`src/rtl/qam_pkg.sv`:
```
// Shared 16-QAM definitions: FSM encodings, I/Q level constants, Gray-to-level map.
// Latency: none (types and a pure function only).
// Backpressure: not applicable.
package qam_pkg;

  typedef enum logic [1:0] {
    ST_IDLE  = 2'b00,
    ST_FETCH = 2'b01,
    ST_SEND  = 2'b10,
    ST_DONE  = 2'b11
  } state_e;

  // Signed 3-bit amplitude level on one axis
  typedef logic [2:0] level_t;

  localparam level_t L_M3   = 3'b101;  // -3
  localparam level_t L_M1   = 3'b111;  // -1
  localparam level_t L_P1   = 3'b001;  // +1
  localparam level_t L_P3   = 3'b011;  // +3
  localparam level_t L_ZERO = 3'b000;  // idle value when no symbol is presented

  typedef struct packed {
    level_t i;
    level_t q;
  } sym_t;

  // Gray-coded bit pair to amplitude; the demapper slicer inverts this same table
  function automatic level_t gray2level(input logic [1:0] g);
    level_t lvl;
    case (g)
      2'b00:   lvl = L_M3;
      2'b01:   lvl = L_M1;
      2'b11:   lvl = L_P1;
      default: lvl = L_P3;
    endcase
    return lvl;
  endfunction

endpackage

```
`src/rtl/qam16_gray_map.sv`:
```
// Maps one 4-bit group to a 16-QAM I/Q symbol; upper bit pair drives I, lower pair drives Q.
// Latency: purely combinational.
// Backpressure: none; the caller holds the nibble stable while a symbol is stalled.
module qam16_gray_map
  import qam_pkg::*;
(
  input  logic [3:0] nibble_i,
  output sym_t       sym_o
);

  assign sym_o.i = gray2level(nibble_i[3:2]);
  assign sym_o.q = gray2level(nibble_i[1:0]);

endmodule

```
`src/rtl/qam_mapper_controller.sv`:
```
// Fetches FIFO words, emits DATA_W/4 Gray-mapped 16-QAM symbols per word MS nibble first, pulses complete per frame.
// Latency: read_enable in cycle t -> first symbol valid in cycle t+2; at least 2 idle cycles between words.
// Backpressure: sym_ready low freezes the presented symbol and the FSM; no new read until the word drains.
module qam_mapper_controller
  import qam_pkg::*;
#(
  parameter int DATA_W    = 8,   // multiple of 4
  parameter int FRAME_LEN = 16
) (
  input  logic              dclk_i,
  input  logic              reset_i,
  input  logic              enable_i,
  input  logic              rdempty_i,
  input  logic [DATA_W-1:0] fifo_data_i,
  output logic              read_enable_o,
  input  logic              sym_ready_i,
  output logic              sym_valid_o,
  output logic [2:0]        sym_i_o,
  output logic [2:0]        sym_q_o,
  output logic              available_o,
  output logic              complete_o,
  output logic [1:0]        state_o
);

  localparam int NIBS   = DATA_W / 4;
  localparam int NIB_W  = (NIBS > 1) ? $clog2(NIBS) : 1;
  localparam int WCNT_W = (FRAME_LEN > 1) ? $clog2(FRAME_LEN) : 1;
  localparam logic [NIB_W-1:0]  LAST_NIB  = NIB_W'(NIBS - 1);
  localparam logic [WCNT_W-1:0] LAST_WORD = WCNT_W'(FRAME_LEN - 1);

  state_e              state_q, state_d;
  logic [DATA_W-1:0]   shreg_q, shreg_d;
  logic [NIB_W-1:0]    nib_cnt_q, nib_cnt_d;
  logic [WCNT_W-1:0]   word_cnt_q, word_cnt_d;
  sym_t                head_sym;

  // The mapper always looks at the top nibble; advancing a symbol is a left shift
  qam16_gray_map u_map (
    .nibble_i (shreg_q[DATA_W-1 -: 4]),
    .sym_o    (head_sym)
  );

  // Next-state, datapath updates and the FIFO read strobe
  always_comb begin
    state_d       = state_q;
    shreg_d       = shreg_q;
    nib_cnt_d     = nib_cnt_q;
    word_cnt_d    = word_cnt_q;
    read_enable_o = 1'b0;
    case (state_q)
      ST_IDLE: begin
        // Gated by reset so no read is requested while the block is held in reset
        if (enable_i && !rdempty_i && !reset_i) begin
          read_enable_o = 1'b1;
          state_d       = ST_FETCH;
        end
      end
      ST_FETCH: begin
        // FIFO data arrives one cycle after the read strobe
        shreg_d   = fifo_data_i;
        nib_cnt_d = '0;
        state_d   = ST_SEND;
      end
      ST_SEND: begin
        if (sym_ready_i) begin
          shreg_d = shreg_q << 4;
          if (nib_cnt_q == LAST_NIB) begin
            if (word_cnt_q == LAST_WORD) begin
              state_d = ST_DONE;
            end else begin
              word_cnt_d = word_cnt_q + 1'b1;
              state_d    = ST_IDLE;
            end
          end else begin
            nib_cnt_d = nib_cnt_q + 1'b1;
          end
        end
      end
      default: begin  // ST_DONE: frame boundary, counter wraps here only
        word_cnt_d = '0;
        state_d    = ST_IDLE;
      end
    endcase
  end

  // State and datapath registers; reset discards any partially sent word
  always_ff @(posedge dclk_i or posedge reset_i) begin
    if (reset_i) begin
      state_q    <= ST_IDLE;
      shreg_q    <= '0;
      nib_cnt_q  <= '0;
      word_cnt_q <= '0;
    end else begin
      state_q    <= state_d;
      shreg_q    <= shreg_d;
      nib_cnt_q  <= nib_cnt_d;
      word_cnt_q <= word_cnt_d;
    end
  end

  // Outputs decode registered state only, so they fall back asynchronously on reset
  assign available_o = (state_q == ST_SEND);
  assign sym_valid_o = available_o;
  assign sym_i_o     = sym_valid_o ? head_sym.i : L_ZERO;
  assign sym_q_o     = sym_valid_o ? head_sym.q : L_ZERO;
  assign complete_o  = (state_q == ST_DONE);
  assign state_o     = state_q;

endmodule

```
`config.mk`:
```
export PLATFORM = asap7
export DESIGN_NAME = qam_mapper_controller
export DESIGN_NICKNAME = d
export VERILOG_FILES = /design/src/rtl/qam_pkg.sv /design/src/rtl/qam16_gray_map.sv /design/src/rtl/qam_mapper_controller.sv
export SDC_FILE = /design/constraint.sdc
export NUM_CORES = 1
export LEC_CHECK = 0
export BUFFER_PORTS_ARGS = -buffer_cell BUFx2_ASAP7_75t_R
export CORE_ASPECT_RATIO = 1.5
export CORE_MARGIN = 1
export CORE_UTILIZATION = 54
export CORNER = TC
export CTS_CLUSTER_SIZE = 20
export DETAILED_ROUTE_END_ITERATION = 8
export GPL_TIMING_DRIVEN = 0
export PLACE_DENSITY = 0.78
export SETUP_SLACK_MARGIN = 15.0
export SLEW_MARGIN = 20
export SYNTH_ARGS = -nofsm -noshare
export SYNTH_HDL_FRONTEND = slang
export SYNTH_SLANG_ARGS = --single-unit
```
`constraint.sdc`:
```
# times in ps, capacitances in fF
create_clock -name dclk_i -period 344 [get_ports dclk_i]
set_input_delay 34.4 -clock dclk_i [delete_from_list [all_inputs] [get_ports dclk_i]]
set_output_delay 34.4 -clock dclk_i [all_outputs]
set_load 3 [all_outputs]
```
`asap7_excerpts/config.mk`:
```
# Excerpt of asap7/config.mk
# A value set with ?= is a default, which the design's own settings replace.
export DONT_USE_CELLS          = *x1p*_ASAP7* *xp*_ASAP7*
export DONT_USE_CELLS          += SDF* ICG*
export MIN_ROUTING_LAYER       ?= M2
export MIN_CLK_ROUTING_LAYER   ?= M4
export MAX_ROUTING_LAYER       ?= M7
```
`asap7_excerpts/tech.lef`:
```
# Excerpt of asap7/lef/asap7_tech_1x_201209.lef
LAYER M2
  TYPE ROUTING ;
  DIRECTION HORIZONTAL ;
  WIDTH 0.018 ;
  PITCH 0.045 0.036 ;
END M2
LAYER M3
  TYPE ROUTING ;
  DIRECTION VERTICAL ;
  PITCH 0.036 ;
  WIDTH 0.018 ;
END M3
LAYER M4
  TYPE ROUTING ;
  DIRECTION HORIZONTAL ;
  PITCH 0.048 ;
  WIDTH 0.024 ;
END M4
LAYER M5
  TYPE ROUTING ;
  DIRECTION VERTICAL ;
  PITCH 0.048 ;
  WIDTH 0.024 ;
END M5
LAYER M6
  TYPE ROUTING ;
  DIRECTION HORIZONTAL ;
  PITCH 0.064 ;
  WIDTH 0.032 ;
END M6
LAYER M7
  TYPE ROUTING ;
  DIRECTION VERTICAL ;
  PITCH 0.064 ;
  WIDTH 0.032 ;
  TYPE ROUTING ;
  DIRECTION VERTICAL ;
END M7
# Excerpt of asap7/lef/asap7sc7p5t_28_R_1x_220121a.lef
SITE asap7sc7p5t
  CLASS CORE ;
  SIZE 0.054 BY 0.270 ;
END asap7sc7p5t
```
`asap7_excerpts/setRC.tcl`:
```
# Excerpt of asap7/setRC.tcl
# Resistance in kohm and capacitance in fF, per um of wire. Final timing uses extracted values instead.
set_layer_rc -layer M2 -resistance 4.62311E-02 -capacitance 1.84542E-01
set_layer_rc -layer M3 -resistance 3.63251E-02 -capacitance 1.53955E-01
set_layer_rc -layer M4 -resistance 2.03083E-02 -capacitance 1.89434E-01
set_layer_rc -layer M5 -resistance 1.93005E-02 -capacitance 1.71593E-01
set_layer_rc -layer M6 -resistance 1.18619E-02 -capacitance 1.76146E-01
set_layer_rc -layer M7 -resistance 1.25311E-02 -capacitance 1.47030E-01
set_wire_rc -signal -resistance 3.23151E-02 -capacitance 1.73323E-01
set_wire_rc -clock -resistance 5.13971E-02 -capacitance 1.44549E-01
```
`asap7_excerpts/cells.lib`:
```
/* An excerpt, not the whole library; the values are those that the flow read. Cells: for some kinds
   of gate, the type with the most instances after synthesis (run 1). It also covers part of the
   worst setup path after layout (run 1). Delay tables are given for some arcs of that path, cut to
   the rows and columns near its slews and loads. All files have the units and conditions of the
   first. Other cells, attributes and tables are omitted. */
/* asap7/lib/NLDM/asap7sc7p5t_AO_RVT_TT_nldm_211120.lib.gz */
library (asap7sc7p5t_AO_RVT_TT_nldm_211120) {
  delay_model : table_lookup;
  capacitive_load_unit (1,ff);
  leakage_power_unit : "1pW";
  time_unit : "1ps";
  voltage_unit : "1V";
  nom_temperature : 25;
  nom_voltage : 0.7;
  operating_conditions (PVT_0P7V_25C) {
    process : 1;
    temperature : 25;
    voltage : 0.7;
  }
  cell (AO21x1_ASAP7_75t_R) {
    area : 0.08748;
    leakage_power () {
      value : 121.333;
    }
    pin (Y) {
      direction : output;
      function : "(A1 * A2) + (B)";
      max_capacitance : 46.08;
    }
    pin (A1) {
      direction : input;
      capacitance : 0.556025;
    }
    pin (A2) {
      direction : input;
      capacitance : 0.57002;
    }
    pin (B) {
      direction : input;
      capacitance : 0.570737;
    }
  }
}
/* asap7/lib/NLDM/asap7sc7p5t_INVBUF_RVT_TT_nldm_220122.lib.gz */
library (asap7sc7p5t_INVBUF_RVT_TT_nldm_211120) {
  lu_table_template (delay_template_7x7_x1) {
    variable_1 : input_net_transition;
    variable_2 : total_output_net_capacitance;
  }
  cell (BUFx2_ASAP7_75t_R) {
    area : 0.0729;
    pin (Y) {
      direction : output;
      function : "A";
      max_capacitance : 92.16;
      timing () {
        related_pin : "A";
        timing_sense : positive_unate;
        timing_type : combinational;
        cell_rise (delay_template_7x7_x1) {
          index_1 ("10, 20, 40, 80");
          index_2 ("2.88, 5.76, 11.52");
          values ( \
            "22.2233, 28.3809, 39.8884", \
            "25.515, 31.5351, 43.0399", \
            "31.04, 37.1229, 48.6769", \
            "38.488, 44.615, 56.2311" \
          );
        }
      }
    }
    pin (A) {
      direction : input;
      capacitance : 0.534279;
    }
  }
  cell (INVx2_ASAP7_75t_R) {
    area : 0.05832;
    pin (Y) {
      direction : output;
      function : "!A";
      max_capacitance : 92.16;
      timing () {
        related_pin : "A";
        timing_sense : negative_unate;
        timing_type : combinational;
        cell_rise (delay_template_7x7_x1) {
          index_1 ("40, 80");
          index_2 ("5.76, 11.52, 23.04");
          values ( \
            "27.8112, 39.6002, 62.1793", \
            "38.1003, 53.869, 77.4781" \
          );
        }
      }
    }
    pin (A) {
      direction : input;
      capacitance : 1.19281;
    }
  }
}
/* asap7/lib/NLDM/asap7sc7p5t_OA_RVT_TT_nldm_211120.lib.gz */
library (asap7sc7p5t_OA_RVT_TT_nldm_211120) {
  cell (OA211x2_ASAP7_75t_R) {
    area : 0.11664;
    leakage_power () {
      value : 158.446;
    }
    pin (Y) {
      direction : output;
      function : "(A1 * B * C) + (A2 * B * C)";
      max_capacitance : 92.16;
    }
    pin (A1) {
      direction : input;
      capacitance : 0.488092;
    }
    pin (A2) {
      direction : input;
      capacitance : 0.516908;
    }
    pin (B) {
      direction : input;
      capacitance : 0.393812;
    }
    pin (C) {
      direction : input;
      capacitance : 0.404454;
    }
  }
}
/* asap7/lib/NLDM/asap7sc7p5t_SEQ_RVT_TT_nldm_220123.lib */
library (asap7sc7p5t_SEQ_RVT_TT_nldm_220123) {
  lu_table_template (delay_template_7x7) {
    variable_1 : input_net_transition;
    variable_2 : total_output_net_capacitance;
  }
  cell (DFFASRHQNx1_ASAP7_75t_R) {
    area : 0.37908;
    leakage_power () {
      value : 288.555;
    }
    pin (QN) {
      direction : output;
      function : "IQN";
      max_capacitance : 46.08;
      timing () {
        related_pin : "CLK";
        timing_sense : non_unate;
        timing_type : rising_edge;
        cell_fall (delay_template_7x7) {
          index_1 ("10, 20, 40, 80");
          index_2 ("1.44, 2.88, 5.76");
          values ( \
            "59.8579, 68.9454, 82.3745", \
            "63.2169, 72.3062, 85.7377", \
            "68.8819, 77.9739, 91.4094", \
            "77.1001, 86.1947, 99.6339" \
          );
        }
      }
    }
    pin (CLK) {
      direction : input;
      capacitance : 0.462899;
    }
    pin (D) {
      direction : input;
      capacitance : 0.561679;
    }
    pin (RESETN) {
      direction : input;
      capacitance : 0.73979;
    }
    pin (SETN) {
      direction : input;
      capacitance : 1.07945;
    }
    ff (IQN,IQNN) {
      clear : "!SETN";
      clocked_on : "CLK";
      next_state : "!D";
      preset : "!RESETN";
    }
  }
}
/* asap7/lib/NLDM/asap7sc7p5t_SIMPLE_RVT_TT_nldm_211120.lib.gz */
library (asap7sc7p5t_SIMPLE_RVT_TT_nldm_211120) {
  lu_table_template (delay_template_7x7_x1) {
    variable_1 : input_net_transition;
    variable_2 : total_output_net_capacitance;
  }
  cell (AND3x1_ASAP7_75t_R) {
    area : 0.08748;
    pin (Y) {
      direction : output;
      function : "(A * B * C)";
      max_capacitance : 46.08;
      timing () {
        related_pin : "B";
        timing_sense : positive_unate;
        timing_type : combinational;
        cell_rise (delay_template_7x7_x1) {
          index_1 ("20, 40, 80");
          index_2 ("0.72, 1.44");
          values ( \
            "26.3619, 30.0796", \
            "30.2558, 34.1009", \
            "36.0929, 39.9638" \
          );
        }
      }
    }
    pin (A) {
      direction : input;
      capacitance : 0.589755;
    }
    pin (B) {
      direction : input;
      capacitance : 0.553015;
    }
    pin (C) {
      direction : input;
      capacitance : 0.55229;
    }
  }
  cell (NAND2x1_ASAP7_75t_R) {
    area : 0.08748;
    leakage_power () {
      value : 91.2355;
    }
    pin (Y) {
      direction : output;
      function : "(!A) + (!B)";
      max_capacitance : 46.08;
    }
    pin (A) {
      direction : input;
      capacitance : 0.990183;
    }
    pin (B) {
      direction : input;
      capacitance : 0.990331;
    }
  }
}
```
# Word-level counts from Yosys, hierarchy flattened
# Index checks and enable logic that the tools add are counted.
# totals
wordCells	51
register_bits	15
# op_classes
mux	20
eq_ne	12
addsub	2
n_bitwise	1
n_reduce_logical	12
# op_table
operator	n
3-bit one-hot mux with 3 select lines	2
8-bit one-hot mux with 2 select lines	1
4-bit 2-to-1 mux	3
2-bit equality test (second input constant)	4
2-bit 2-to-1 mux	4
8-bit 2-to-1 mux	1
4-bit one-hot mux with 2 select lines	1
2-bit by 1-bit equality test with 1-bit output (second input constant)	3
2-bit logical NOT	3
3-bit 2-to-1 mux	2
2-bit inequality test (second input constant)	3
2-bit one-hot mux with 3 select lines	1
4-bit by 1-bit adder with 4-bit output (second input constant)	1
4-bit equality test (second input constant)	1
1-bit 2-to-1 mux	4
4-bit AND reduction	1
3-bit AND reduction	1
1-bit logical AND	2
1-bit logical NOT	2
2-bit by 1-bit inequality test with 1-bit output (second input constant)	1
1-bit one-hot mux with 2 select lines	1
2-bit AND reduction	1
2-bit nonzero test	1
2-bit OR reduction	1
2 further kinds	2

# Depth between registers and ports, before layout
# Gate-level depths: netlist (run 1).
# logic_depth
ltp_word	5
mapped_depth	5
ltp_nobuf	5

# Cells and area by module
# Synthesis (run 1) repeated with hierarchy kept, for this count alone.
# unflattened
hier_cells	115
area_unflattened_um2	14.347
# modules_own_cells
module	area_per_inst_um2	n_inst	cells_each	seq_area_each_um2
qam_mapper_controller	13.720	1	108	5.686
qam16_gray_map	0.627	1	7	0.000

# Worst setup path after synthesis (run 1)
# OpenSTA, ideal clock, no wires.
# synth_timing
path_kind	reg-to-reg
startpoint	register state_q[1] (netlist: state_o[1])
endpoint	register state_q[0] (netlist: state_o[0])
arrival_ps	208.8
path_slack_ps	116.4
stages_incl_launch_ff	6
required_ps	325.1
synth_period_minus_slack_ps	227.6
path_cell_list	DFFASRHQNx1 > INVx2 > NAND2x1 > INVx1 > AND4x1 > OA22x2
# synth_via
elab_chain_cells	3
# synth_rtl
item	line	text
start, declared	qam_mapper_controller.sv:31	state_e state_q, state_d;
start signal, assigned	qam_mapper_controller.sv:94	state_q <= state_d;
2-bit equality test *	n/a	
via available_o	qam_mapper_controller.sv:20	output logic available_o,
2-bit by 1-bit inequality test with 1-bit output (no source line) or 2-bit inequality test (tied branches)	n/a	
3-bit AND reduction (no source line)	n/a	
# The timed path passes the listed nets; every way through them passes the cells marked *.
# A chain may end at the register's enable or synchronous reset.

# Worst setup path in the final report (run 1)
# layout_timing
startpoint	register state_q[1] (netlist: state_o[1])
endpoint	output port sym_q_o[1]
# layout_via
elab_chain_cells	2
# layout_rtl
item	line	text
2-bit equality test	qam_mapper_controller.sv:102	assign available_o = (state_q == ST_SEND);
3-bit 2-to-1 mux	qam_mapper_controller.sv:105	assign sym_q_o = sym_valid_o ? head_sym.q : L_ZERO;
end, declared	qam_mapper_controller.sv:19	output logic [2:0] sym_q_o,
# No other way between the ends.

# Cells and area after synthesis (run 1), for the excerpt's cell types
# synth_cells_by_type
cell	n	total_area_um2
DFFASRHQNx1	15	5.686
OA211x2	11	1.283
NAND2x1	10	0.875
AO21x1	8	0.700
BUFx2	7	0.510
AND3x1	5	0.437
INVx2	3	0.175
other types (19)	42	4.112
all cells	101	13.778

# Cell delays on the worst setup path of the routed design (run 1)
# Loads are pin plus wire capacitance. Wire resistance can move a delay away from a plain table lookup.
# layout_path_start
path_kind	reg-to-output
launch_clk_at_ps	42.5
# layout_path_arcs
cell	arc	edge_in_out	wire_delay_in_ps	input_transition_ps	fanout	load_cap_fF	arc_delay_ps	t_out_ps
DFFASRHQNx1	CLK to QN	rise to fall	0.0	26.7	5	4.24	80.3	122.8
INVx2	A to Y	fall to rise	0.6	49.2	10	8.07	34.8	158.2
BUFx2	A to Y	rise to rise	1.0	46.6	10	8.40	43.3	202.5
AND3x1	B to Y	rise to rise	0.8	42.5	1	0.58	29.8	233.1
BUFx2	A to Y	rise to rise	0.0	12.3	1	3.17	23.5	256.6
# layout_path_end
arrival_ps	256.9
required_ps	309.6
path_slack_ps	52.7

==> results of run 1 <==
==> cells in the final DEF, fill, tap and decap left out, types with 4 or more instances in the layout <==
cell                     instances
BUFx2_ASAP7_75t_R               35
DFFASRHQNx1_ASAP7_75t_R         15
TIEHIx1_ASAP7_75t_R             15
OA211x2_ASAP7_75t_R             11
NAND2x1_ASAP7_75t_R             10
AO21x1_ASAP7_75t_R               8
INVx1_ASAP7_75t_R                7
NOR2x1_ASAP7_75t_R               6
AND3x1_ASAP7_75t_R               5
AOI21x1_ASAP7_75t_R              4
==> final timing paths <==
| check | slack (ps) | end | depth (start not counted) |
|---|---|---|---|
| min in group asynchronous | 18 | nib_cnt_q | 2 |
| worst max-delay path | 53 | sym_q_o[1] | 4 |
| worst min register to register | 59 | shreg_q[3] | 1 |
| worst max register to register | 101 | word_cnt_q[1] | 4 |
| max in group asynchronous | 300 | shreg_q[3] | 2 |
| worst min-delay path | 14 | shreg_q[3] | 3 |
==> stage by stage <==
step                cell area [sq um]  power [mW]  std cells
floorplan                        14.4       0.242        115
global placement                 17.4       0.271        183
detailed placement               17.4       0.274        183
CTS                              17.7       0.301        187
global route                     17.7       0.311        187
finish                           17.7       0.300        187
==> metal layers <==
layer  GRT usage (%)  routed length, microns  up-vias
M2              13.2                      82      594
M1                 -                       -      420
M7                 0                       0        -
M3              15.4                     146       68
M6                 0                       0        0
M5              3.28                      14        0
M4              2.55                      28       15
==> synth_stat cells (3+ instances only) <==
| cell | count | area (sq um) |
|---|---|---|
| AND3x1_ASAP7_75t_R | 5 | 0.437 |
| AO21x1_ASAP7_75t_R | 8 | 0.700 |
| OA211x2_ASAP7_75t_R | 11 | 1.28 |
| NAND2x1_ASAP7_75t_R | 10 | 0.875 |
| DFFASRHQNx1_ASAP7_75t_R | 15 | 5.69 |
| NOR2x1_ASAP7_75t_R | 6 | 0.525 |
| INVx1_ASAP7_75t_R | 7 | 0.306 |
| OAI21x1_ASAP7_75t_R | 3 | 0.350 |
| AOI21x1_ASAP7_75t_R | 4 | 0.467 |
| BUFx2_ASAP7_75t_R | 7 | 0.510 |
| AND4x1_ASAP7_75t_R | 3 | 0.306 |
| INVx2_ASAP7_75t_R | 3 | 0.175 |
==> power groups by stage <==
stage / Sequential, mW / Clock [mW] / Combinational (mW)
3_5_place_dp: 0.111 / 0 / 0.163
6_report: 0.109 / 0.0279 / 0.163
3_3_place_gp: 0.110 / 0 / 0.161
2_1_floorplan: 0.107 / 0 / 0.135
5_1_grt: 0.111 / 0.0295 / 0.170
4_1_cts: 0.109 / 0.0283 / 0.163
==> critical path, cell delays in order (launching register included) <==
cell	delay, ps
DFFASRHQNx1_ASAP7_75t_R	80
INVx2_ASAP7_75t_R	35
BUFx2_ASAP7_75t_R	43
AND3x1_ASAP7_75t_R	30
BUFx2_ASAP7_75t_R	23
==> sequential cells by signal, indices dropped and copies added (netlist names) <==
signal,cells
nib_cnt_q,1
state_o,2
word_cnt_q,4
shreg_q,8
==> cell type report <==
cell class,count,area [sq um]
multi-input cells,66,6.84
fillers,142,6.34
flip-flops and latches,15,5.69
repair buffers,24,1.75
well taps,44,1.28
plain buffers,8,0.656
tie cells,15,0.656
inverters,11,0.554
clock buffers,4,0.292
==> kinds of logic after synthesis <==
kind of cell	share of synthesized area, %
other	0.317
and+or+nand+nor	21.7
DFF	41.3
buffers and inverters	8.78
AOI/OAI and AO/OA	25.6
xor gates and xnor gates	2.33
==> summary.md, run 1 <==
| Metric | Value |
|---|---|
| Status | finished clean |
| Wire length of the first global-routing pass | between 400 and 500 microns |
| Transition time at the pin with the least slew margin | between 100 and 150 ps |
| Cts hold-fix bufs | 0 |
| Async set-or-reset flop fraction in the synthesized netlist | 100% |
| Via count of the first global-routing pass | roughly 1.1k |
| Final setup skew | ~2.8 ps |
| Max-cap violation count | 0 |
| Post-detailed-route via-to-cell ratio | a little under 6 |
| Final hold slack | 13.6 ps |
| Die width | approximately 6.1 microns |
| Endpoint kind of the worst setup timing path | primary output |
| Die area | 50.1 sq um |
| Data required, critical path | between 300 and 400 ps |
| Final estimated routing congestion in global placement | ~0.51 |
| Worst Path Arrival | 257 ps |
| Detailed-route DRC error count | 0 |
| Mean routed wirelength per cell | 1.45 microns |
| Number of nets still failing antenna checks after routing | 0 |
| Synthesis-to-finish area growth | 28.6% |
| Largest net degree at the start of global routing | 17 |
| Final core utilization | 73.6% |
| Grt ovf | 0 |
| Cell area power density | 16900 nW/um^2 |
| Crit start category | register |
| Number of buffers on the longest clock path | 2 |
| 1st-pass router iterations | 2 |
| Combinational share of power | 54.3% |
| Hold Path Origin | fifo_data_i[3] |
| Clock sinks | 15 |
| Wire length after detailed routing | 271 microns |
| Clk root buf | BUFx2_ASAP7_75t_R |
| Share of synthesized area occupied by flip-flops and latches | 41.3% |
| Beginning of the critical path | state_o[1] |
| Final setup fails | 0 |
| Number of distinct library cell variants in the gate-level netlist after synthesis | 26 |
| Port buffer count | 24 |
| Critical Path Fanout Max | 10 |
| Min cycle time layout | 291 ps |
| Peak ir drop on the vdd network | 6.73 mV |
| Number of DRC violations after detailed-routing iteration 0 | 37 |
| Number of resized instances in the post-cts repair step | 0 |
| Area inside the core boundary | 24.1 sq um |
| Minimum setup slack after placement | 104 ps |
| TritonCTS buffer count | 3 |
| Sw Share | about two fifths |
| Internal Dissipation | 0.176 mW |
| Worst min-delay path class | in -> reg |
| Effective utilization at floorplan | between 50 and 60% |
| Post-synthesis cell count | 101 |
| Insertion delay of the later-clocked pin in the worst-skew pair | 43 ps |
| Worst-case headroom to the max-slew limit | between 50% and 60% |
| Hpwl dp | 218 microns |
| Final max-slew violation count | 0 |
| Total global-route track usage | between 7 and 8% |
| Clk slew on worst S/H paths | 27 ps |
| Portion of total power attributed to the clock network | about a tenth |
| Fmax | 3.43 GHz |
| Minimum setup slack in the final design | 52.7 ps |
| Fraction of final layout cells sized beyond drive strength 1 | 42.0% |
| Mapped Area | around 14 sq um |
| Fraction of power consumed by sequential logic | 36.4% |
| Antenna cell count | 0 |
| #FFs+latches synth | 15 |
| Synthesized area per cell | around 0.14 sq um |
| Total number of H-tree levels | 1 |
| Die span in y | 8.19 microns |
| Setup bufs post-CTS | 0 |
| Reported leakage power | 12.2 nW |
| Final net count | 157 |
| Warning count from the yosys run | 1 |
| Sw power | roughly 0.12 mW |
| Crit Path Class | reg -> out |
| Number of rows in the core area | 22 |
| Number of hold-slack violations in the final timing report | 0 |
| Setup repair after global routing missed its margin | false |
| Launch instance of the worst register-to-register path | word_cnt_q[0] |
| Number of ports placed on the die boundary | 25 |
| Setup total negative slack | 0 ps |
| Crit share post-route | 84.7% |
| Number of vias in the routed layout | 1097 |
| Most frequently used flop master after synthesis | DFFASRHQNx1_ASAP7_75t_R |
| Clock tree from TritonCTS | built |
No activity file was read; power rests on OpenSTA's default activity.
==> run 2, diff against run 1 <==
Settings changed: CORE_UTILIZATION 54 to 53, PLACE_DENSITY 0.78 to 0.76.
Clock period 344 ps to 280 ps, I/O delays scaled along.
==> summary.md, run 2 (synthesis results as in run 1) <==
| Metric | Value |
|---|---|
| Status | finished clean (unchanged) |
| Max FFs per register | 8 (unchanged) |
| Number of vias in the routed layout | 1113 (was 1097) |
| Worst min-delay path class | in -> reg (unchanged) |
| Area inside the core boundary | 24.4 sq um (was 24.1 sq um) |
| Crit Reg-Reg Endpoint | word_cnt_q[1] (unchanged) |
| Leading cell types in the layout, fill and taps excluded | 32 x BUFx2_ASAP7_75t_R, 15 x DFFASRHQNx1_ASAP7_75t_R, 15 x TIEHIx1_ASAP7_75t_R (was 35 x BUFx2_ASAP7_75t_R, 15 x DFFASRHQNx1_ASAP7_75t_R, 15 x TIEHIx1_ASAP7_75t_R) |
| Clk root buf | BUFx2_ASAP7_75t_R (unchanged) |
| Hpwl dp | 215 microns (was 218 microns) |
| Synthesis-to-finish area growth | 30.9% (was 28.6%) |
| Layout filler cell count | 149 (was 142) |
| Largest net degree at the start of global routing | 17 (unchanged) |
| Clk slew on worst S/H paths | 26 ps (was 27 ps) |
| Worst-case headroom to the max-slew limit | 59.8% (was 59.1%) |
| Number of ports placed on the die boundary | 25 (unchanged) |
| Die width | 6.16 microns (was 6.12 microns) |
| Fmax | 3.94 GHz |
| Most common cell after layout, fill and taps aside | BUFx2_ASAP7_75t_R (unchanged) |
| Peak ir drop on the vdd network | 8.38 mV (was 6.73 mV) |
| Setup total negative slack | 0 ps (unchanged) |
| Number of DRC violations after detailed-routing iteration 0 | 18 (was 37) |
| Antenna cell count | 0 (unchanged) |
| Total global-route track usage | 7.33% (was 7.08%) |
| Wire length of the first global-routing pass | 463 microns (was 446 microns) |
| Mean routed wirelength per cell | 1.45 microns (about the same) |
| Max-cap violation count | 0 (unchanged) |
| Detailed-route DRC error count | 0 (unchanged) |
| Cell type group with the largest total delay on the critical path | buffers and inverters (unchanged) |
| Grt ovf | 0 (unchanged) |
| Final estimated routing congestion in global placement | 0.505 (was 0.513) |
| Die area | 50.8 sq um (was 50.1 sq um) |
| Cell area after placement | 17.4 sq um (unchanged) |
| Cell area power density | 21100 nW/um^2 (was 16900 nW/um^2) |
| Setup repair after global routing missed its margin | false (unchanged) |
| Depth of the worst register-to-register path | 4 (unchanged) |
| Worst setup path endpoint | complete_o (was sym_q_o[1]) |
| Crit share post-route | between 90% and 100% |
| Port buffer count | 24 (unchanged) |
| Area occupied by registers | 5.69 sq um (unchanged) |
| Reported leakage power | 12.8 nW (was 12.2 nW) |
| Via count of the first global-routing pass | 1086 (was 1092) |
| Die span in y | 8.25 microns (was 8.19 microns) |
| Final setup fails | 0 (unchanged) |
| 1st-pass router iterations | 2 (unchanged) |
| Most flops, register | shreg_q (unchanged) |
| Number of cells on the critical path | 4 (unchanged) |
| TritonCTS buffer count | 3 (unchanged) |
| Crit start category | register (unchanged) |
| Slack of the worst reg-to-reg path | 39 ps (was 101 ps) |
| Final net count | 160 (was 157) |
| Cts hold-fix bufs | 0 (unchanged) |
| Number of rows in the core area | 22 (unchanged) |
| Multi-input logic area | 6.84 sq um (unchanged) |
| Effective utilization at floorplan | 56.5% (was 57.3%) |
| Wire length after detailed routing | 276 microns (was 271 microns) |
| Final instance area | 18.0 sq um (was 17.7 sq um) |
| Insertion delay of the later-clocked pin in the worst-skew pair | 43 ps (about the same) |
| Worst Path Arrival | 226 ps (was 257 ps) |
| Post-placement cell count | 183 (unchanged) |
| Beginning of the critical path | state_o[1] (unchanged) |
| Fraction of final layout cells sized beyond drive strength 1 | 43.2% (was 42.0%) |
| Crit-path most repeated cell | BUFx3_ASAP7_75t_R (was BUFx2_ASAP7_75t_R) |
| Crit Path Class | reg -> out (unchanged) |
| Number of hold-slack violations in the final timing report | 0 (unchanged) |
| Number of buffers on the longest clock path | 2 (unchanged) |
| Post-detailed-route via-to-cell ratio | 5.86 (was 5.87) |
| Worst Path Buf+Inv | 3 (unchanged) |
| Critical Path Fanout Max | 10 (unchanged) |
| Clock tree from TritonCTS | built (unchanged) |
| Number of nets still failing antenna checks after routing | 0 (unchanged) |
| Transition time at the pin with the least slew margin | 129 ps (was 131 ps) |
| Number of standard cells in the layout, taps in and fillers out | 190 (was 187) |
| Sequence of cells on the critical path | BUFx3 > BUFx3 > NOR2x1 > BUFx2 (was INVx2 > BUFx2 > AND3x1 > BUFx2) |
| Data required, critical path | 252 ps (was 310 ps) |
| Endpoint kind of the worst setup timing path | primary output (unchanged) |
| Final setup skew | 2.73 ps (was 2.80 ps) |
| Min cycle time layout | about 250 ps |
| Crit path max-delay cell type | DFFASRHQNx1_ASAP7_75t_R (unchanged) |
| Clock sinks | 15 (unchanged) |
| Crit path largest cell delay | 74 ps (was 80 ps) |
| Total number of H-tree levels | 1 (unchanged) |
| Launch instance of the worst register-to-register path | word_cnt_q[0] (unchanged) |
| Final max-slew violation count | 0 (unchanged) |
run 2: cell types whose count changed in the layout (fill, tap and decap cells not counted), sizes merged:
cell | before | now
BUF | 36 | 39
run 2: stage by stage:
step / setup WS, ps / total power, mW / util [%] / hold WS, ps
after floorplan: 52.4 / 0.298 / - / 36.8
after global placement: 42.5 / 0.332 / 71.5 / 55.3
after detailed placement: 41.9 / 0.336 / 71.5 / 56.0
after CTS: 18.2 / 0.374 / 73.1 / 4.71
after global routing: 17.6 / 0.393 / 74.0 / 4.86
final: 26.4 / 0.380 / 74.0 / 4.09
run 2: worst reg2reg max path, delay by kind of cell, from the launching register on:
family,cells,stage delay [ps]
simple gates,3,115
flops,1,79
compound gates,1,34
run 2: routing by layer:
metal,vias to the layer above,wire [microns],GRT usage (%)
M1,426,-,-
M2,598,87,13.3
M3,73,147,16.3
M4,16,27,2.55
M5,0,14,3.28
M6,0,0,0
M7,-,0,0
run 2: repair_timing:
action / 4_1_cts / 5_1_grt
gates resized for setup: 2 / 2
endpoints found under the setup margin: 9 / 5
setup buffers: 1 / 2
run 2: layout make-up:
class | instances | share of cell area [%]
multi-input cells | 66 | 37.9
inverters | 11 | 3.15
flip-flops and latches | 15 | 31.5
clock buffers | 4 | 1.62
plain buffers | 8 | 3.88
repair buffers | 27 | 11.2
well taps | 44 | 7.11
tie cells | 15 | 3.64
run 2: worst min path at each step:
stage	start	endpoint	cells after the start
6_report	fifo_data_i[3]	shreg_q[3]	3
5_1_grt	fifo_data_i[3]	shreg_q[3]	3
4_1_cts	fifo_data_i[3]	shreg_q[3]	3
3_5_place_dp	fifo_data_i[3]	shreg_q[3]	3
3_3_place_gp	fifo_data_i[3]	shreg_q[3]	3
2_1_floorplan	fifo_data_i[3]	shreg_q[3]	2
run 2: power breakdown:
group / switching (mW) / internal, mW / leakage, nW
Clock: 0.0200 / 0.0145 / 0.273
Combinational: 0.103 / 0.109 / 9.95
Sequential: 0.0314 / 0.102 / 2.57
==> run 3, diff against run 2 <==
Settings changed: ABC_CLOCK_PERIOD_IN_PS set to 280, CORE_ASPECT_RATIO 1.5 to 1.25, CORE_UTILIZATION 53 to 54, PLACE_DENSITY 0.76 to 0.77, SYNTH_HIERARCHICAL set to 1, SYNTH_MINIMUM_KEEP_SIZE set to 0.
==> summary.md, run 3 <==
| Metric | Value |
|---|---|
| Share of synthesized area occupied by flip-flops and latches | 39.6% (was 41.3%) |
| Number of standard cells in the layout, taps in and fillers out | 201 (was 190) |
| Sequence of cells on the critical path | BUFx6f > INVx4 > BUFx4f > AND3x1 > BUFx2 (was BUFx3 > BUFx3 > NOR2x1 > BUFx2) |
| Worst-case headroom to the max-slew limit | 58.1% (was 59.8%) |
| Number of distinct library cell variants in the gate-level netlist after synthesis | 27 (was 26) |
| Peak ir drop on the vdd network | 8.54 mV (was 8.38 mV) |
| Warning count from the yosys run | 33 (was 1) |
| Arithmetic-cell share of the synthesized area counting full adders, half adders and majority gates | 0% (unchanged) |
| Post-detailed-route via-to-cell ratio | 5.94 (was 5.86) |
| Effective utilization at floorplan | 55.8% (was 56.5%) |
| Hpwl dp | 216 microns (was 215 microns) |
| Internal Dissipation | 0.227 mW (was 0.225 mW) |
| Total number of H-tree levels | 1 (unchanged) |
| Max-cap violation count | 0 (unchanged) |
| Die width | 6.61 microns (was 6.16 microns) |
| Clk root buf | BUFx2_ASAP7_75t_R (unchanged) |
| Antenna cell count | 0 (unchanged) |
| Die span in y | 7.76 microns (was 8.25 microns) |
| Grt ovf | 0 (unchanged) |
| Leading cell types in the layout, fill and taps excluded | 32 x BUFx2_ASAP7_75t_R, 18 x INVx1_ASAP7_75t_R, 17 x TIEHIx1_ASAP7_75t_R (was 32 x BUFx2_ASAP7_75t_R, 15 x DFFASRHQNx1_ASAP7_75t_R, 15 x TIEHIx1_ASAP7_75t_R) |
| Fmax | 3.89 GHz (was 3.94 GHz) |
| Endpoint kind of the worst setup timing path | primary output (unchanged) |
| Fraction of final layout cells sized beyond drive strength 1 | 38.4% (was 43.2%) |
| Share of the synthesized area in compound gates (AO/OA/AOI/OAI) | 21.3% (was 25.6%) |
| Most frequently used flop master after synthesis | DFFASRHQNx1_ASAP7_75t_R (unchanged) |
| Slack of the worst reg-to-reg path | 63 ps (was 39 ps) |
| M4 Routed Length | 26 microns (was 27 microns) |
| Number of nets still failing antenna checks after routing | 0 (unchanged) |
| Most flops, register | shreg_q (unchanged) |
| Crit start category | register (unchanged) |
| TritonCTS buffer count | 3 (unchanged) |
| Setup total negative slack | 0 ps (unchanged) |
| Reported leakage power | 13.2 nW (was 12.8 nW) |
| Number of rows in the core area | 21 (was 22) |
| Max FFs per register | 8 (unchanged) |
| Layout filler cell count | 156 (was 149) |
| Setup repair after global routing missed its margin | false (unchanged) |
| Post-placement cell count | 196 (was 183) |
| Minimum setup slack after placement | 60.6 ps (was 41.9 ps) |
| Data required, critical path | 252 ps (about the same) |
| Sum of M3 wire segment lengths after detailed routing | 151 microns (was 147 microns) |
| Basic-gate share of the synthesized area counting and, or, nand and nor cells | 22.8% (was 21.7%) |
| Synthesized area per cell | 0.125 sq um (was 0.136 sq um) |
| 1st-pass router iterations | 3 (was 2) |
| Final core utilization | 71.5% (was 74.0%) |
| Number of buffers on the longest clock path | 2 (unchanged) |
| Worst Path Arrival | 229 ps (was 226 ps) |
| #FFs+latches synth | 15 (unchanged) |
| Fraction of power consumed by sequential logic | 31.8% (was 35.1%) |
| Detailed-route DRC error count | 0 (unchanged) |
| Main combinational cell family by area after synthesis | simple AND/OR/NAND/NOR gates (was compound AO/OA/AOI/OAI gates) |
| Number of hold-slack violations in the final timing report | 0 (unchanged) |
| Clk slew on worst S/H paths | 28 ps (was 26 ps) |
| Min cycle time layout | 257 ps (was 254 ps) |
| Final estimated routing congestion in global placement | 0.493 (was 0.505) |
| Most repeated cell in the gate-level netlist after synthesis | INVx1_ASAP7_75t_R (was DFFASRHQNx1_ASAP7_75t_R) |
| Crit share post-route | 91.7% (was 90.6%) |
| Worst min-delay path class | in -> async (was in -> reg) |
| Clock tree from TritonCTS | built (unchanged) |
| Critical Path Fanout Max | 10 (unchanged) |
| Area inside the core boundary | 25.7 sq um (was 24.4 sq um) |
| Minimum setup slack in the final design | 23.2 ps (was 26.4 ps) |
| Clock sinks | 15 (unchanged) |
| Sw power | 0.157 mW (was 0.154 mW) |
| Via count of the first global-routing pass | 1122 (was 1086) |
| Combinational share of power | 59.0% (was 55.8%) |
| Crit path max-delay cell type | DFFASRHQNx1_ASAP7_75t_R (unchanged) |
| Final max-slew violation count | 0 (unchanged) |
| Final setup skew | 3.09 ps (was 2.73 ps) |
| Crit Path Class | reg -> out (unchanged) |
| Crit Reg-Reg Endpoint | state_o[1] (was word_cnt_q[1]) |
| Port buffer count | 24 (unchanged) |
| Depth of the worst register-to-register path | 4 (unchanged) |
| Yosys top cell by area | DFFASRHQNx1_ASAP7_75t_R (unchanged) |
| Launch instance of the worst register-to-register path | word_cnt_q[0] (unchanged) |
| Sw Share | 41.0% (was 40.7%) |
| Total Power | 0.384 mW (was 0.380 mW) |
| Transition time at the pin with the least slew margin | 134 ps (was 129 ps) |
| Final setup fails | 0 (unchanged) |
| Total global-route track usage | 7.24% (was 7.33%) |
| Die area | 51.3 sq um (was 50.8 sq um) |
| Synthesis-to-finish area growth | 28.1% (was 30.9%) |
| Commonest cells in the synthesized netlist | 18 x INVx1_ASAP7_75t_R, 15 x AO21x1_ASAP7_75t_R, 15 x DFFASRHQNx1_ASAP7_75t_R (was 15 x DFFASRHQNx1_ASAP7_75t_R, 11 x OA211x2_ASAP7_75t_R, 10 x NAND2x1_ASAP7_75t_R) |
| Wire length of the first global-routing pass | 466 microns (was 463 microns) |
| Most common cell after layout, fill and taps aside | BUFx2_ASAP7_75t_R (unchanged) |
| Cell area power density | 20900 nW/um^2 (was 21100 nW/um^2) |
| Status | finished clean (unchanged) |
| Post-synthesis cell count | 115 (was 101) |
| Crit path largest cell delay | 65 ps (was 74 ps) |
| Post-synthesis share of cell area spent on xor and xnor gates | 2.44% (was 2.33%) |
| Cts hold-fix bufs | 0 (unchanged) |
| Number of ports placed on the die boundary | 25 (unchanged) |
| Top-area cell type share of the netlist area | 39.6% (was 41.3%) |
| Largest net degree at the start of global routing | 17 (unchanged) |
| Wire length after detailed routing | 287 microns (was 276 microns) |
| Mean routed wirelength per cell | 1.43 microns (was 1.45 microns) |
| Mapped Area | 14.3 sq um (was 13.8 sq um) |
| Number of vias in the routed layout | 1194 (was 1113) |
| Final net count | 173 (was 160) |
| Portion of total power attributed to the clock network | 9.2% (was 9.1%) |
| Insertion delay of the later-clocked pin in the worst-skew pair | 43 ps (about the same) |
| Number of DRC violations after detailed-routing iteration 0 | 23 (was 18) |
| WL M2 | 94 microns (was 87 microns) |
| Async set-or-reset flop fraction in the synthesized netlist | 100% (unchanged) |
| Largest cells by area after synthesis | DFFASRHQNx1_ASAP7_75t_R 40%, AO21x1_ASAP7_75t_R 9.1%, OA211x2_ASAP7_75t_R 7.3% (was DFFASRHQNx1_ASAP7_75t_R 41%, OA211x2_ASAP7_75t_R 9.3%, NAND2x1_ASAP7_75t_R 6.3%) |
## run 3: cell count changes in the layout (fill, tap and decap cells not counted), moves of 3 or more
cell                 before  now
AO21x1_ASAP7_75t_R        8   15
INVx1_ASAP7_75t_R         7   18
AND2x2_ASAP7_75t_R        2    5
OR3x1_ASAP7_75t_R         2    6
OAI21x1_ASAP7_75t_R       3    0
NAND2x1_ASAP7_75t_R      10    6
## run 3: layer usage
layer | vias up | global-route usage (%) | share of wire (%)
M7 | - | 0 | 0
M6 | 0 | 0 | 0
M5 | 0 | 3.10 | 5.2
M4 | 21 | 2.51 | 9.1
M3 | 94 | 15.9 | 53
M2 | 630 | 13.7 | 33
M1 | 449 | - | -
## run 3: power by group through the flow
stage / Clock, mW / Sequential, mW / Combinational, mW
final: 0.0355 / 0.122 / 0.227
after global routing: 0.0380 / 0.124 / 0.236
after CTS: 0.0358 / 0.122 / 0.225
after detailed placement: 0 / 0.125 / 0.223
after global placement: 0 / 0.124 / 0.220
after floorplan: 0 / 0.122 / 0.187
## run 3: what timing repair did
action	4_1_cts	5_1_grt
setup buffers	1	0
resized for setup	0	1
endpoints found under the setup margin	8	4
## run 3: worst max-delay path by stage
stage,startpoint,to
2_1_floorplan,word_cnt_q[0],state_o[1]
3_5_place_dp,state_o[0],sym_i_o[2]
3_3_place_gp,reset_i,read_enable_o
6_report,state_o[1],sym_i_o[2]
4_1_cts,state_o[1],sym_i_o[2]
5_1_grt,state_o[1],sym_i_o[2]
## run 3: cell type report
type | instances | area [sq um] | area share [%]
multi-input cells | 67 | 6.68 | 36.3
flip-flops and latches | 15 | 5.69 | 30.9
clock buffers | 4 | 0.292 | 1.59
plain buffers | 10 | 0.933 | 5.08
repair buffers | 25 | 1.84 | 9.99
inverters | 21 | 0.991 | 5.39
tie cells | 17 | 0.744 | 4.04
well taps | 42 | 1.22 | 6.66
## run 3: worst max-delay path: cells and delay by family (launching register included)
| family | cells | cell delay [ps] |
|---|---|---|
| DFF | 1 | 65 |
| and+or+nand+nor | 1 | 27 |
| buffers and inverters | 4 | 91 |
## run 3: cells by family (layout without fill, tap and decap cells)
kind of cell              count (synthesis)  after routing
xor gates and xnor gates                  2              2
AOI/OAI and AO/OA                        30             30
buffers and inverters                    31             60
other                                     2             17
DFF                                      15             15
and+or+nand+nor                          35             35
## run 3: metrics by stage
step | hold WS [ps] | area, sq um
after floorplan | 38.5 | 15.0
after global placement | 62.8 | 18.0
after detailed placement | 62.7 | 18.0
after CTS | 11.2 | 18.4
after global routing | 11.0 | 18.4
final | 10.8 | 18.4
